Note: the PDK is modified. The flow below ran on ASAP7 with modified .lib files, in which the cells' delays, pin capacitances and power were randomly rescaled. The results are therefore not those of the original ASAP7. The other PDK files (.lef, .gds, wire RC) are unchanged.

File: src/rtl/rgbw_pkg.sv
// Shared encodings and constants for the RGBW update scheduler slice.
package rgbw_pkg;

  typedef enum logic [1:0] {
    ST_IDLE    = 2'd0,
    ST_PENDING = 2'd1,
    ST_FADING  = 2'd2
  } state_t;

  localparam int MODE_FADE_BIT = 0;
  localparam int FRAME_BYTES   = 8;
  localparam int BYTE_CNT_W    = $clog2(FRAME_BYTES);

  // Level channel ordering inside the scheduler's level arrays.
  localparam int CH_LINT  = 0;
  localparam int CH_RED   = 1;
  localparam int CH_GREEN = 2;
  localparam int CH_BLUE  = 3;
  localparam int CH_WHITE = 4;
  localparam int N_LEVELS = 5;

endpackage

File: src/rtl/rgbw_ramp_step.sv
// One fade step for a single 8-bit level: move one count toward the target.
module rgbw_ramp_step (
  input  logic [7:0] i_cur,
  input  logic [7:0] i_tgt,
  output logic [7:0] o_nxt,
  output logic       o_eq
);

  // Stepping only while strictly below/above the target keeps 0x00/0xFF safe.
  always_comb begin
    o_eq  = (i_cur == i_tgt);
    o_nxt = i_cur;
    if (i_cur < i_tgt) begin
      o_nxt = i_cur + 8'd1;
    end else if (i_cur > i_tgt) begin
      o_nxt = i_cur - 8'd1;
    end
  end

endmodule

File: src/rtl/rgbw_update_scheduler.sv
// Latches RGBW frames as targets, releases them on PWM period boundaries
// (jump or +/-1 fade), and watches SPI byte strobes for stalled frames.
module rgbw_update_scheduler
  import rgbw_pkg::*;
#(
  parameter int TIMEOUT_CYC = 4096,
  parameter int TO_W        = 13
) (
  input  logic       clk,
  input  logic       reset,
  input  logic       clk_half,
  input  logic       rdy,
  input  logic       frame_stb,
  input  logic       period_end,
  input  logic [7:0] lint_in,
  input  logic [7:0] red_in,
  input  logic [7:0] green_in,
  input  logic [7:0] blue_in,
  input  logic [7:0] white_in,
  input  logic [7:0] colorIdx_in,
  input  logic [7:0] mode_in,
  output logic [7:0] lint_out,
  output logic [7:0] red_out,
  output logic [7:0] green_out,
  output logic [7:0] blue_out,
  output logic [7:0] white_out,
  output logic [7:0] colorIdx_out,
  output logic [7:0] mode_out,
  output logic       applied,
  output logic       busy,
  output logic       link_timeout,
  output logic       resync,
  output logic [1:0] dbg_state
);

  localparam logic [TO_W-1:0] WD_LAST = TO_W'(TIMEOUT_CYC - 1);

  state_t r_state;
  logic [7:0] r_lvl_tgt [N_LEVELS];
  logic [7:0] r_lvl_out [N_LEVELS];
  logic [7:0] r_cidx_tgt;
  logic [7:0] r_mode_tgt;
  logic [7:0] r_cidx_out;
  logic [7:0] r_mode_out;
  logic       r_applied;

  logic                  r_rdy_q1;
  logic                  r_rdy_q2;
  logic [BYTE_CNT_W-1:0] r_byte_cnt;
  logic [TO_W-1:0]       r_wd;
  logic                  r_link_timeout;
  logic                  r_resync;

  logic [7:0] w_lvl_in  [N_LEVELS];
  logic [7:0] w_lvl_nxt [N_LEVELS];
  logic       w_lvl_eq  [N_LEVELS];
  logic       w_step_done;
  logic       w_en;
  logic       w_rise;
  logic       w_wd_fire;

  assign w_en = ~clk_half;

  assign w_lvl_in[CH_LINT]  = lint_in;
  assign w_lvl_in[CH_RED]   = red_in;
  assign w_lvl_in[CH_GREEN] = green_in;
  assign w_lvl_in[CH_BLUE]  = blue_in;
  assign w_lvl_in[CH_WHITE] = white_in;

  for (genvar g = 0; g < N_LEVELS; g++) begin : g_ramp
    rgbw_ramp_step u_step (
      .i_cur (r_lvl_out[g]),
      .i_tgt (r_lvl_tgt[g]),
      .o_nxt (w_lvl_nxt[g]),
      .o_eq  (w_lvl_eq[g])
    );
  end

  // True when this step lands every channel on its target.
  always_comb begin
    w_step_done = 1'b1;
    for (int i = 0; i < N_LEVELS; i++) begin
      if (w_lvl_nxt[i] != r_lvl_tgt[i]) begin
        w_step_done = 1'b0;
      end
    end
  end

  // Period_end acts on the old target/state first; a same-cycle frame_stb
  // then overrides the target and forces PENDING.
  always_ff @(posedge clk) begin
    if (!reset) begin
      r_state    <= ST_IDLE;
      r_cidx_tgt <= 8'd0;
      r_mode_tgt <= 8'd0;
      r_cidx_out <= 8'd0;
      r_mode_out <= 8'd0;
      r_applied  <= 1'b0;
      for (int i = 0; i < N_LEVELS; i++) begin
        r_lvl_tgt[i] <= 8'd0;
        r_lvl_out[i] <= 8'd0;
      end
    end else if (w_en) begin
      r_applied <= 1'b0;
      if (period_end && (r_state != ST_IDLE)) begin
        if (r_state == ST_PENDING) begin
          r_cidx_out <= r_cidx_tgt;
          r_mode_out <= r_mode_tgt;
        end
        if ((r_state == ST_PENDING) && !r_mode_tgt[MODE_FADE_BIT]) begin
          for (int i = 0; i < N_LEVELS; i++) begin
            r_lvl_out[i] <= r_lvl_tgt[i];
          end
          r_applied <= 1'b1;
          r_state   <= ST_IDLE;
        end else begin
          for (int i = 0; i < N_LEVELS; i++) begin
            r_lvl_out[i] <= w_lvl_nxt[i];
          end
          if (w_step_done) begin
            r_applied <= 1'b1;
            r_state   <= ST_IDLE;
          end else begin
            r_state <= ST_FADING;
          end
        end
      end
      if (frame_stb) begin
        for (int i = 0; i < N_LEVELS; i++) begin
          r_lvl_tgt[i] <= w_lvl_in[i];
        end
        r_cidx_tgt <= colorIdx_in;
        r_mode_tgt <= mode_in;
        r_state    <= ST_PENDING;
      end
    end
  end

  assign w_rise    = r_rdy_q1 & ~r_rdy_q2;
  assign w_wd_fire = (r_byte_cnt != '0) && !w_rise && !frame_stb && (r_wd == WD_LAST);

  always_ff @(posedge clk) begin
    if (!reset) begin
      r_rdy_q1       <= 1'b0;
      r_rdy_q2       <= 1'b0;
      r_byte_cnt     <= '0;
      r_wd           <= '0;
      r_link_timeout <= 1'b0;
      r_resync       <= 1'b0;
    end else if (w_en) begin
      r_rdy_q1 <= rdy;
      r_rdy_q2 <= r_rdy_q1;
      r_resync <= w_wd_fire;

      if (frame_stb || w_wd_fire) begin
        r_byte_cnt <= '0;
      end else if (w_rise) begin
        r_byte_cnt <= r_byte_cnt + 1'b1;
      end

      if (frame_stb || w_rise || w_wd_fire) begin
        r_wd <= '0;
      end else if (r_byte_cnt != '0) begin
        r_wd <= r_wd + 1'b1;
      end

      if (frame_stb) begin
        r_link_timeout <= 1'b0;
      end else if (w_wd_fire) begin
        r_link_timeout <= 1'b1;
      end
    end
  end

  assign lint_out     = r_lvl_out[CH_LINT];
  assign red_out      = r_lvl_out[CH_RED];
  assign green_out    = r_lvl_out[CH_GREEN];
  assign blue_out     = r_lvl_out[CH_BLUE];
  assign white_out    = r_lvl_out[CH_WHITE];
  assign colorIdx_out = r_cidx_out;
  assign mode_out     = r_mode_out;
  assign applied      = r_applied;
  assign busy         = (r_state != ST_IDLE);
  assign link_timeout = r_link_timeout;
  assign resync       = r_resync;
  assign dbg_state    = r_state;

endmodule

File: config.mk
export PLATFORM = asap7
export DESIGN_NAME = rgbw_update_scheduler
export DESIGN_NICKNAME = d
export VERILOG_FILES = /design/src/rtl/rgbw_pkg.sv /design/src/rtl/rgbw_ramp_step.sv /design/src/rtl/rgbw_update_scheduler.sv
export SDC_FILE = /design/constraint.sdc
export NUM_CORES = 1
export LEC_CHECK = 0
export ABC_AREA = 1
export BUFFER_PORTS_ARGS = -buffer_cell BUFx2_ASAP7_75t_R
export CELL_PAD_IN_SITES_DETAIL_PLACEMENT = 0
export CELL_PAD_IN_SITES_GLOBAL_PLACEMENT = 1
export CORE_UTILIZATION = 40
export CORNER = TC
export DETAILED_ROUTE_END_ITERATION = 8
export GPL_TIMING_DRIVEN = 1
export HOLD_SLACK_MARGIN = 8.0
export PLACE_DENSITY_LB_ADDON = 0.1
export SETUP_SLACK_MARGIN = 15.0
export SYNTH_ARGS = -nofsm -noshare
export SYNTH_HDL_FRONTEND = slang
export SYNTH_SLANG_ARGS = --single-unit
export TC_NLDM_LIB_FILES = /design/modified/asap7sc7p5t_AO_RVT_TT_nldm_211120.lib /design/modified/asap7sc7p5t_INVBUF_RVT_TT_nldm_220122.lib /design/modified/asap7sc7p5t_OA_RVT_TT_nldm_211120.lib /design/modified/asap7sc7p5t_SIMPLE_RVT_TT_nldm_211120.lib /design/modified/asap7sc7p5t_SEQ_RVT_TT_nldm_220123.lib
File: constraint.sdc
# times in ps, capacitances in fF
create_clock -name clk -period 680 [get_ports clk]
set_clock_uncertainty 20 [all_clocks]
set_input_delay 102 -clock clk [delete_from_list [all_inputs] [get_ports clk]]
set_output_delay 102 -clock clk [all_outputs]
set_load 0.5 [all_outputs]
File: asap7_excerpts/config.mk
# From asap7/config.mk (excerpt)
# The design's config.mk overrides what is set with ?=.
export DONT_USE_CELLS          = *x1p*_ASAP7* *xp*_ASAP7*
export DONT_USE_CELLS          += SDF* ICG*
export IO_PLACER_H             ?= M4
export IO_PLACER_V             ?= M5
export PLACE_DENSITY ?= 0.60
export MIN_ROUTING_LAYER       ?= M2
export MIN_CLK_ROUTING_LAYER   ?= M4
export MAX_ROUTING_LAYER       ?= M7
File: asap7_excerpts/tech.lef
# From asap7/lef/asap7_tech_1x_201209.lef (excerpt)
LAYER M1
  TYPE ROUTING ;
  DIRECTION VERTICAL ;
  PITCH 0.036 ;
  WIDTH 0.018 ;
END M1
LAYER M2
  TYPE ROUTING ;
  DIRECTION HORIZONTAL ;
  WIDTH 0.018 ;
  PITCH 0.045 0.036 ;
END M2
LAYER M3
  TYPE ROUTING ;
  DIRECTION VERTICAL ;
  PITCH 0.036 ;
  WIDTH 0.018 ;
END M3
LAYER M4
  TYPE ROUTING ;
  DIRECTION HORIZONTAL ;
  PITCH 0.048 ;
  WIDTH 0.024 ;
END M4
LAYER M5
  TYPE ROUTING ;
  DIRECTION VERTICAL ;
  PITCH 0.048 ;
  WIDTH 0.024 ;
END M5
LAYER M6
  TYPE ROUTING ;
  DIRECTION HORIZONTAL ;
  PITCH 0.064 ;
  WIDTH 0.032 ;
END M6
LAYER M7
  TYPE ROUTING ;
  DIRECTION VERTICAL ;
  PITCH 0.064 ;
  WIDTH 0.032 ;
  TYPE ROUTING ;
  DIRECTION VERTICAL ;
END M7
# From asap7/lef/asap7sc7p5t_28_R_1x_220121a.lef (excerpt)
SITE asap7sc7p5t
  CLASS CORE ;
  SIZE 0.054 BY 0.270 ;
END asap7sc7p5t
File: asap7_excerpts/setRC.tcl
# From asap7/setRC.tcl (excerpt)
# kohm/um and fF/um, for estimates until the routed wires are extracted.
set_layer_rc -layer M2 -resistance 4.62311E-02 -capacitance 1.84542E-01
set_layer_rc -layer M3 -resistance 3.63251E-02 -capacitance 1.53955E-01
set_layer_rc -layer M4 -resistance 2.03083E-02 -capacitance 1.89434E-01
set_layer_rc -layer M5 -resistance 1.93005E-02 -capacitance 1.71593E-01
set_layer_rc -layer M6 -resistance 1.18619E-02 -capacitance 1.76146E-01
set_layer_rc -layer M7 -resistance 1.25311E-02 -capacitance 1.47030E-01
set_wire_rc -signal -resistance 3.23151E-02 -capacitance 1.73323E-01
set_wire_rc -clock -resistance 5.13971E-02 -capacitance 1.44549E-01
File: asap7_excerpts/modified/cells.lib
/* modified .lib (not the original values) */
/* An excerpt, not the whole library; the values are the modified ones that the flow read. Cells:
   for some kinds of gate, the type with the most total area after synthesis. Some cells of the
   worst setup path after synthesis are included. Delay tables are given for some arcs of that path,
   cut to the rows and columns near its slews and loads. Where several tables fit an arc's edges,
   the slowest sets its delay; tables that set no delay on this path are left out. The other tables
   are samples, cut to their first index points. Units and nominal conditions, the same in each
   file, are given once. Other cells, attributes and tables are omitted. */
/* /design/modified/asap7sc7p5t_AO_RVT_TT_nldm_211120.lib (modified) */
library (asap7sc7p5t_AO_RVT_TT_nldm_211120) {
  delay_model : table_lookup;
  capacitive_load_unit (1,ff);
  leakage_power_unit : "1pW";
  time_unit : "1ps";
  voltage_unit : "1V";
  nom_voltage : 0.7;
  lu_table_template (delay_template_7x7_x1) {
    variable_1 : input_net_transition;
    variable_2 : total_output_net_capacitance;
  }
  cell (AO22x1_ASAP7_75t_R) {
    area : 0.13122;
    leakage_power () {
      value : 65.805;
    }
    pin (Y) {
      direction : output;
      function : "(A1 * A2) + (B1 * B2)";
      max_capacitance : 46.08;
      timing () {
        related_pin : "A1";
        timing_sense : positive_unate;
        timing_type : combinational;
        cell_rise (delay_template_7x7_x1) {
          index_1 ("5, 10, 20");
          index_2 ("0.72, 1.44, 2.88");
          values ( \
            "33.3868, 39.0883, 49.0457", \
            "35.2677, 40.9649, 50.9223", \
            "38.9347, 44.6189, 54.5809" \
          );
        }
      }
    }
    pin (A1) {
      direction : input;
      capacitance : 0.436745;
    }
    pin (A2) {
      direction : input;
      capacitance : 0.478034;
    }
    pin (B1) {
      direction : input;
      capacitance : 0.46441;
    }
    pin (B2) {
      direction : input;
      capacitance : 0.495427;
    }
  }
}
/* /design/modified/asap7sc7p5t_INVBUF_RVT_TT_nldm_220122.lib (modified) */
library (asap7sc7p5t_INVBUF_RVT_TT_nldm_211120) {
  lu_table_template (delay_template_7x7_x1) {
    variable_1 : input_net_transition;
    variable_2 : total_output_net_capacitance;
  }
  cell (BUFx2_ASAP7_75t_R) {
    area : 0.0729;
    leakage_power () {
      value : 111.869;
    }
    pin (Y) {
      direction : output;
      function : "A";
      max_capacitance : 92.16;
      timing () {
        related_pin : "A";
        timing_sense : positive_unate;
        timing_type : combinational;
        cell_rise (delay_template_7x7_x1) {
          index_1 ("5, 10, 20");
          index_2 ("1.44, 2.88");
          values ( \
            "20.3955, 24.3887", \
            "22.5365, 26.4457", \
            "26.4272, 30.3628" \
          );
        }
      }
    }
    pin (A) {
      direction : input;
      capacitance : 0.550307;
    }
  }
  cell (INVx1_ASAP7_75t_R) {
    area : 0.04374;
    leakage_power () {
      value : 27.6258;
    }
    pin (Y) {
      direction : output;
      function : "!A";
      max_capacitance : 46.08;
    }
    pin (A) {
      direction : input;
      capacitance : 0.762511;
    }
  }
  cell (INVx3_ASAP7_75t_R) {
    area : 0.0729;
    pin (Y) {
      direction : output;
      function : "!A";
      max_capacitance : 92.16;
      timing () {
        related_pin : "A";
        timing_sense : negative_unate;
        timing_type : combinational;
        cell_fall (delay_template_7x7_x1) {
          index_1 ("20, 40, 80");
          index_2 ("2.88, 5.76");
          values ( \
            "14.9434, 20.3596", \
            "19.7501, 27.1865", \
            "26.0097, 36.354" \
          );
        }
      }
    }
    pin (A) {
      direction : input;
      capacitance : 2.17324;
    }
  }
}
/* /design/modified/asap7sc7p5t_OA_RVT_TT_nldm_211120.lib (modified) */
library (asap7sc7p5t_OA_RVT_TT_nldm_211120) {
  lu_table_template (delay_template_7x7_x1) {
    variable_1 : input_net_transition;
    variable_2 : total_output_net_capacitance;
  }
  cell (OA211x2_ASAP7_75t_R) {
    area : 0.11664;
    leakage_power () {
      value : 79.223;
    }
    pin (Y) {
      direction : output;
      function : "(A1 * B * C) + (A2 * B * C)";
      max_capacitance : 92.16;
      timing () {
        related_pin : "A1";
        timing_sense : positive_unate;
        timing_type : combinational;
        cell_rise (delay_template_7x7_x1) {
          index_1 ("5, 10, 20");
          index_2 ("1.44, 2.88, 5.76");
          values ( \
            "46.8886, 54.3506, 66.8093", \
            "49.3999, 56.8714, 69.3153", \
            "54.9164, 62.3608, 74.768" \
          );
        }
      }
    }
    pin (A1) {
      direction : input;
      capacitance : 0.556425;
    }
    pin (A2) {
      direction : input;
      capacitance : 0.589275;
    }
    pin (B) {
      direction : input;
      capacitance : 0.448946;
    }
    pin (C) {
      direction : input;
      capacitance : 0.461078;
    }
  }
}
/* /design/modified/asap7sc7p5t_SIMPLE_RVT_TT_nldm_211120.lib (modified) */
library (asap7sc7p5t_SIMPLE_RVT_TT_nldm_211120) {
  lu_table_template (delay_template_7x7_x1) {
    variable_1 : input_net_transition;
    variable_2 : total_output_net_capacitance;
  }
  power_lut_template (power_template_7x7_x1) {
    variable_1 : input_transition_time;
    variable_2 : total_output_net_capacitance;
  }
  cell (AND2x2_ASAP7_75t_R) {
    area : 0.08748;
    pin (Y) {
      direction : output;
      function : "(A * B)";
      max_capacitance : 92.16;
      timing () {
        related_pin : "A";
        timing_sense : positive_unate;
        timing_type : combinational;
        cell_rise (delay_template_7x7_x1) {
          index_1 ("20, 40");
          index_2 ("1.44, 2.88, 5.76");
          values ( \
            "37.5448, 43.3786, 53.5755", \
            "43.7539, 49.6852, 60.0353" \
          );
        }
      }
    }
    pin (A) {
      direction : input;
      capacitance : 0.512326;
    }
    pin (B) {
      direction : input;
      capacitance : 0.557901;
    }
  }
  cell (AND3x1_ASAP7_75t_R) {
    area : 0.08748;
    leakage_power () {
      value : 61.4636;
    }
    pin (Y) {
      direction : output;
      function : "(A * B * C)";
      max_capacitance : 46.08;
    }
    pin (A) {
      direction : input;
      capacitance : 0.62514;
    }
    pin (B) {
      direction : input;
      capacitance : 0.586196;
    }
    pin (C) {
      direction : input;
      capacitance : 0.585427;
    }
  }
  cell (MAJx2_ASAP7_75t_R) {
    area : 0.13122;
    leakage_power () {
      value : 121.917;
    }
    pin (Y) {
      direction : output;
      function : "(A * B) + (A * C) + (B * C)";
      max_capacitance : 92.16;
      timing () {
        related_pin : "A";
        timing_sense : positive_unate;
        timing_type : combinational;
        cell_rise (delay_template_7x7_x1) {
          index_1 ("5, 10, 20");
          index_2 ("1.44, 2.88");
          values ( \
            "35.3265, 41.5951", \
            "37.7313, 43.9874", \
            "43.0044, 49.236" \
          );
        }
      }
    }
    pin (A) {
      direction : input;
      capacitance : 0.633475;
    }
    pin (B) {
      direction : input;
      capacitance : 1.19537;
    }
    pin (C) {
      direction : input;
      capacitance : 1.01655;
    }
  }
  cell (NAND2x1_ASAP7_75t_R) {
    area : 0.08748;
    leakage_power () {
      value : 90.3231;
    }
    pin (Y) {
      direction : output;
      function : "(!A) + (!B)";
      max_capacitance : 46.08;
      timing () {
        related_pin : "B";
        timing_sense : negative_unate;
        timing_type : combinational;
        cell_fall (delay_template_7x7_x1) {
          index_1 ("20, 40, 80");
          index_2 ("0.72, 1.44, 2.88");
          values ( \
            "11.2374, 14.4197, 19.5203", \
            "14.1941, 18.5891, 25.4838", \
            "17.5792, 23.5267, 33.0224" \
          );
        }
      }
      internal_power () {
        related_pin : "B";
        rise_power (power_template_7x7_x1) {
          index_1 ("5, 10");
          index_2 ("0.72, 1.44, 2.88");
          values ( \
            "0.33156, 0.34475, 0.355432", \
            "0.318517, 0.32885, 0.340803" \
          );
        }
      }
    }
    pin (A) {
      direction : input;
      capacitance : 0.950576;
    }
    pin (B) {
      direction : input;
      capacitance : 0.950718;
    }
  }
  cell (NOR2x1_ASAP7_75t_R) {
    area : 0.08748;
    leakage_power () {
      value : 41.0314;
    }
    pin (Y) {
      direction : output;
      function : "(!A * !B)";
      max_capacitance : 46.08;
      timing () {
        related_pin : "B";
        timing_sense : negative_unate;
        timing_type : combinational;
        cell_rise (delay_template_7x7_x1) {
          index_1 ("5, 10, 20");
          index_2 ("2.88, 5.76");
          values ( \
            "18.2171, 30.2888", \
            "19.8422, 31.9764", \
            "23.3528, 35.5284" \
          );
        }
      }
      internal_power () {
        related_pin : "B";
        rise_power (power_template_7x7_x1) {
          index_1 ("5, 10, 20");
          index_2 ("0.72, 1.44, 2.88");
          values ( \
            "0.403703, 0.411615, 0.417301", \
            "0.390904, 0.403079, 0.406456", \
            "0.382116, 0.388603, 0.395811" \
          );
        }
      }
    }
    pin (A) {
      direction : input;
      capacitance : 1.09148;
    }
    pin (B) {
      direction : input;
      capacitance : 1.10873;
    }
  }
  cell (OR3x1_ASAP7_75t_R) {
    area : 0.08748;
    leakage_power () {
      value : 53.3447;
    }
    pin (Y) {
      direction : output;
      function : "(A) + (B) + (C)";
      max_capacitance : 46.08;
      timing () {
        related_pin : "A";
        timing_sense : positive_unate;
        timing_type : combinational;
        cell_rise (delay_template_7x7_x1) {
          index_1 ("5, 10, 20");
          index_2 ("0.72, 1.44");
          values ( \
            "15.4335, 18.9834", \
            "17.3773, 20.9205", \
            "20.7123, 24.2641" \
          );
        }
      }
    }
    pin (A) {
      direction : input;
      capacitance : 0.851773;
    }
    pin (B) {
      direction : input;
      capacitance : 0.796409;
    }
    pin (C) {
      direction : input;
      capacitance : 0.796821;
    }
  }
  cell (XOR2x2_ASAP7_75t_R) {
    area : 0.16038;
    leakage_power () {
      value : 169.899;
    }
    pin (Y) {
      direction : output;
      function : "(A * !B) + (!A * B)";
      max_capacitance : 92.16;
      timing () {
        related_pin : "A";
        timing_sense : negative_unate;
        timing_type : combinational;
        when : "B";
        cell_rise (delay_template_7x7_x1) {
          index_1 ("10, 20");
          index_2 ("1.44, 2.88, 5.76");
          values ( \
            "45.9654, 51.1401, 60.0093", \
            "50.3936, 55.513, 64.367" \
          );
        }
      }
    }
    pin (A) {
      direction : input;
      capacitance : 0.856378;
    }
    pin (B) {
      direction : input;
      capacitance : 0.903989;
    }
  }
}
/* /design/modified/asap7sc7p5t_SEQ_RVT_TT_nldm_220123.lib (modified) */
library (asap7sc7p5t_SEQ_RVT_TT_nldm_220123) {
  lu_table_template (delay_template_7x7) {
    variable_1 : input_net_transition;
    variable_2 : total_output_net_capacitance;
  }
  power_lut_template (passive_power_template_7x1) {
    variable_1 : input_transition_time;
  }
  cell (DFFHQNx1_ASAP7_75t_R) {
    area : 0.2916;
    leakage_power () {
      value : 160.816;
    }
    pin (QN) {
      direction : output;
      function : "IQN";
      max_capacitance : 46.08;
      timing () {
        related_pin : "CLK";
        timing_sense : non_unate;
        timing_type : rising_edge;
        cell_rise (delay_template_7x7) {
          index_1 ("5, 10, 20");
          index_2 ("1.44, 2.88, 5.76");
          values ( \
            "65.2157, 75.2156, 91.9831", \
            "67.397, 77.399, 94.1643", \
            "71.5042, 81.5051, 98.2718" \
          );
        }
      }
    }
    pin (CLK) {
      direction : input;
      capacitance : 0.541199;
      internal_power () {
        when : "(!D * !QN)";
        fall_power (passive_power_template_7x1) {
          index_1 ("5, 10, 20");
          values ( \
            "0.659913, 0.655966, 0.649182" \
          );
        }
      }
    }
    pin (D) {
      direction : input;
      capacitance : 0.637057;
    }
    ff (IQN,IQNN) {
      clocked_on : "CLK";
      next_state : "!D";
    }
  }
}
Results with the modified .lib:
The excerpt's cells in the synthesized netlist
Cells by type
  DFFHQNx1: count 135, area of all instances 39.366 um^2
  NAND2x1: count 288, area of all instances 25.194 um^2
  NOR2x1: count 170, area of all instances 14.872 um^2
  AO22x1: count 57, area of all instances 7.480 um^2
  INVx1: count 169, area of all instances 7.392 um^2
  XOR2x2: count 42, area of all instances 6.736 um^2
  BUFx2: count 44, area of all instances 3.208 um^2
  OA211x2: count 16, area of all instances 1.866 um^2
  OR3x1: count 17, area of all instances 1.487 um^2
  MAJx2: count 11, area of all instances 1.443 um^2
  AND3x1: count 11, area of all instances 0.962 um^2
  AND2x2: count 8, area of all instances 0.700 um^2
  INVx3: count 1, area of all instances 0.073 um^2
  other types (23): count 310, area of all instances 39.978 um^2
  total: count 1279, area of all instances 150.757 um^2

Cell delays on the worst setup path before layout
OpenSTA, ideal clock, no wires.
Launch
  kind: reg-to-reg
  launch clock arrival: 0.0 ps
Arc by arc
  DFFHQNx1: timing arc CLK -> QN, edge in and out rise -> rise, input slew 0.0 ps, fanout 5, output load 5.65 fF, arc delay 89.2 ps, output arrival 89.2 ps
  INVx3: timing arc A -> Y, edge in and out rise -> fall, input slew 75.4 ps, fanout 6, output load 5.32 fF, arc delay 33.8 ps, output arrival 122.9 ps
  NAND2x1: timing arc B -> Y, edge in and out fall -> rise, input slew 38.4 ps, fanout 2, output load 1.75 fF, arc delay 26.0 ps, output arrival 148.9 ps
  AND2x2: timing arc A -> Y, edge in and out rise -> rise, input slew 32.1 ps, fanout 1, output load 1.05 fF, arc delay 39.7 ps, output arrival 188.6 ps
  NOR2x1: timing arc A -> Y, edge in and out rise -> fall, input slew 17.5 ps, fanout 1, output load 1.11 fF, arc delay 15.5 ps, output arrival 204.1 ps
  NOR2x1: timing arc B -> Y, edge in and out fall -> rise, input slew 18.4 ps, fanout 2, output load 3.31 fF, arc delay 24.6 ps, output arrival 228.7 ps
  INVx2: timing arc A -> Y, edge in and out rise -> fall, input slew 36.6 ps, fanout 2, output load 2.90 fF, arc delay 22.6 ps, output arrival 251.3 ps
  NOR2x2: timing arc A -> Y, edge in and out fall -> rise, input slew 24.7 ps, fanout 5, output load 5.77 fF, arc delay 25.4 ps, output arrival 276.6 ps
  NOR2x1: timing arc B -> Y, edge in and out rise -> fall, input slew 36.2 ps, fanout 2, output load 2.19 fF, arc delay 23.7 ps, output arrival 300.3 ps
  NAND3x1: timing arc A -> Y, edge in and out fall -> rise, input slew 34.1 ps, fanout 4, output load 4.30 fF, arc delay 38.4 ps, output arrival 338.7 ps
  NAND2x1: timing arc B -> Y, edge in and out rise -> fall, input slew 57.2 ps, fanout 1, output load 0.95 fF, arc delay 17.3 ps, output arrival 356.0 ps
  NAND2x1: timing arc B -> Y, edge in and out fall -> rise, input slew 21.0 ps, fanout 2, output load 1.44 fF, arc delay 18.8 ps, output arrival 374.7 ps
  NAND2x1: timing arc B -> Y, edge in and out rise -> fall, input slew 28.6 ps, fanout 1, output load 0.86 fF, arc delay 13.2 ps, output arrival 387.9 ps
  XOR2x2: timing arc A -> Y, edge in and out fall -> rise, input slew 15.1 ps, fanout 1, output load 1.43 fF, arc delay 48.2 ps, output arrival 436.2 ps
  NOR3x1: timing arc A -> Y, edge in and out rise -> fall, input slew 17.9 ps, fanout 1, output load 1.10 fF, arc delay 15.2 ps, output arrival 451.3 ps
  NAND3x1: timing arc C -> Y, edge in and out fall -> rise, input slew 21.4 ps, fanout 2, output load 2.19 fF, arc delay 28.9 ps, output arrival 480.3 ps
  NAND3x1: timing arc A -> Y, edge in and out rise -> fall, input slew 36.5 ps, fanout 1, output load 0.95 fF, arc delay 15.2 ps, output arrival 495.4 ps
  NAND2x1: timing arc B -> Y, edge in and out fall -> rise, input slew 21.6 ps, fanout 1, output load 0.64 fF, arc delay 14.6 ps, output arrival 510.0 ps
At the end point
  arrival time: 510.0 ps
  required time: 633.6 ps
  slack: 123.6 ps

Results with the modified .lib:
==> metrics.cfg <==
[logic_synthesis]
yosysMostFrequentCell=NAND2x1
ys_seq_area_share_pct=26.1
netlist_area_um2=151
synth_cells=1279
synthTopCellsByCount=NAND2x1 (288), NOR2x1 (170), INVx1 (169)
synth_cell_types=36
yosys_warnings=1
ys_ff_latch=135
ys.flop_type=DFFHQNx1
async_reset_ff_share_pct=0
synthTopCellsByArea=DFFHQNx1 (26%), NAND2x1 (17%), NOR2x1 (9.9%)
yosysTopAreaCell=DFFHQNx1
synth_top_cell_area_share_pct=26.1
syn_nets=1341
syn_avg_cell_area_um2=0.118

[routing]
drc=0
wl_um=3350
vias=10600
wl_per_cell_um=2.11
first_iter_violations=171
post_drt_via_cell_ratio=6.65
dr.pass1.iters=3
ant_nets=0

[clock_network]
clock_latency_ps=107
path_clk_slew_ps=22
clockRootBuffer=BUFx4
cts_max_level=4
cts.sinks=135
cts_tree=done
cts.path.max_buffers=2
ctsResizeCount=0
cts_made_buffers=17

[worst_setup_path]
crit_path_end=applied
slowest_stage=DFFHQNx1
crit_buf_inv=0
crit_type=reg2reg
crit_chain=XNOR2x2 > NAND2x1 > NOR2x1 > NOR2x1 > NOR2x2 > NOR2x2 > NAND2x1 > NAND2x1 > NAND2x1 > NAND2x1 > NOR2x1 > NAND2x1 > NOR2x1 > NAND2x1 > NOR3x1 > NAND3x1 > NAND2x1 > NAND2x1 > NAND2x1
arrival_ps=691
cp-start-kind=flip-flop
r2r_cells=19
r2r-end=applied
cp-end-kind=flip-flop
crit_family=simple AND/OR/NAND/NOR gates
cp-startpoint=r_lvl_out[0][27]
r2r_slack_ps=68
crit_required_ps=759
r2r-start=r_lvl_out[0][27]
cpMostUsedCell=NAND2x1
crit_cells=19
worst_path_largest_cell_delay_ps=120
crit_fanout=9

[timing]
holdWs_ps=24.9
layout_setup_ws_ps=68.3
rsz0062_at_grt=false
drv_slew=0
tns_ps=0
worst_slew_pin_slew_ps=216
finalCriticalPeriod_ps=612
maxSlewHeadroom_pct=32.4
fmax_ghz=1.63
hold_viol_final=0
finalSetupViolCount=0
period_share_pct=90.0

[pwr]
power.density_mw_per_mm2=6080
finalPower_mw=1.03
p_leak_nw=105
vdd_ir_drop_max_v=0.00299

[global_route]
grt_pass1_vias=10100
grt_pass1_wl_um=5240
gr-usage-all-layers_pct=9.03
grt_start_max_net_pins=58
grt_remaining_overflow=0

[final_layout]
multi_input_area_um2=97.8
num-nets-final=1497
final_area_um2=169
synthToLayoutAreaGrowth_pct=12.2
num_antenna_cells=0
nFillCells=2080
drive_above_1_share_pct=26.6
regArea_um2=39.4

[hold_path]
hold_class=in2reg

[die]
start_util_pct=40.6
rows=71
die_x_um=21.4
die_y_um=21.4
die-area_um2=459
core-area_um2=372
io-pin-count=124

[place]
post_dp_cell_area_um2=161
place_ws_ps=66.9
io_buffers=123
hpwl_um=2430
gp_congestion=0.540

[run]
cap_violations=0

[outcome]
status=finished clean

==> flip-flops by register name, indices dropped and copies added, names as in the netlist <==
| name | count |
|---|---|
| r_lvl_tgt | 40 |
| dbg_state | 2 |
| resync | 1 |
| r_rdy_q2 | 1 |
| r_rdy_q1 | 1 |
| link_timeout | 1 |
| applied | 1 |
| r_wd | 13 |
| r_cidx_tgt | 8 |
| colorIdx_out | 8 |
| mode_out | 8 |
| r_lvl_out | 40 |
| r_byte_cnt | 3 |
| r_mode_tgt | 8 |
==> worst reg2reg max path: stages, from the launching register on <==
cell	delay [ps]
DFFHQNx1	120
XNOR2x2	80
NAND2x1	28
NOR2x1	23
NOR2x1	22
NOR2x2	26
NOR2x2	33
NAND2x1	24
NAND2x1	31
NAND2x1	17
NAND2x1	17
NOR2x1	18
NAND2x1	21
NOR2x1	14
NAND2x1	19
NOR3x1	21
NAND3x1	27
NAND2x1	17
NAND2x1	17
NAND2x1	11
==> layer usage <==
metal | global-route usage [%] | vias to the layer above | wire length (um)
M3 | 18.3 | 312 | 1620
M6 | 0 | 0 | 0
M1 | - | 4395 | -
M7 | 0 | - | 0
M4 | 2.30 | 80 | 164
M2 | 21.5 | 5769 | 1480
M5 | 1.69 | 0 | 72
==> power by group <==
part | internal [mW] | total, mW | leakage, nW | switching, mW
sequential | 0.286 | 0.299 | 20.9 | 0.0127
clock | 0.207 | 0.322 | 4.83 | 0.115
combinational | 0.204 | 0.408 | 79.2 | 0.204
total | 0.697 | 1.03 | 105 | 0.332
==> worst min-delay path by stage <==
stage                   startpoint                to  slack (ps)  cells after the start
finish                  lint_in[4]   r_lvl_tgt[0][4]          25                      3
global route        colorIdx_in[2]     r_cidx_tgt[2]          18                      3
CTS                     blue_in[0]  r_lvl_tgt[0][24]          18                      3
detailed placement        r_wd[12]          r_wd[12]          50                      1
global placement          r_wd[12]          r_wd[12]          50                      1
floorplan                 r_wd[12]          r_wd[12]          48                      1
==> cell type report <==
| type | instances | share of cell area (%) |
|---|---|---|
| clock buffers | 18 | 2.06 |
| clock inverters | 12 | 0.578 |
| multi-input cells | 895 | 57.8 |
| flip-flops and latches | 135 | 23.3 |
| repair buffers | 198 | 8.77 |
| well taps | 142 | 2.45 |
| inverters | 188 | 5.03 |
==> layout by cell type (no fill, tap or decap), types with 16 or more instances in the layout <==
cell and instances:
NAND2x1 288, BUFx2 179, NOR2x1 170, INVx1 169
DFFHQNx1 135, NAND3x1 72, AO22x1 57, XOR2x2 42
AO21x1 41, AO32x1 37, NOR3x1 28, XNOR2x2 27
INVx2 20, AOI21x1 20, OR3x1 17, BUFx3 17
OA211x2 16, BUFx10 16
==> per-stage QoR <==
step / util, % / cells
after floorplan: - / 1279
after global placement: 43.2 / 1502
after detailed placement: 43.2 / 1502
after CTS: 45.5 / 1588
after global routing: 45.5 / 1588
final: 45.5 / 1588
==> timing repair <==
| item | 4_1_cts | 5_1_grt |
|---|---|---|
| hold buffers | 56 | 0 |
| hold endpoints to repair | 56 | 0 |
| setup buffers | 0 | 0 |
==> cell families (layout without fill, tap and decap cells) <==
group                    after synthesis  in the layout  synth area share [%]
buffers and inverters                249            416                  8.99
XOR/XNOR                              72             72                  7.69
AND/OR/NAND/NOR                      621            621                  41.6
adder cells (fa/ha/maj)               11             11                 0.957
AO/OA/AOI/OAI                        191            191                  14.6
flip-flops                           135            135                  26.1
Note: power is estimated with default switching activity, not from simulation.
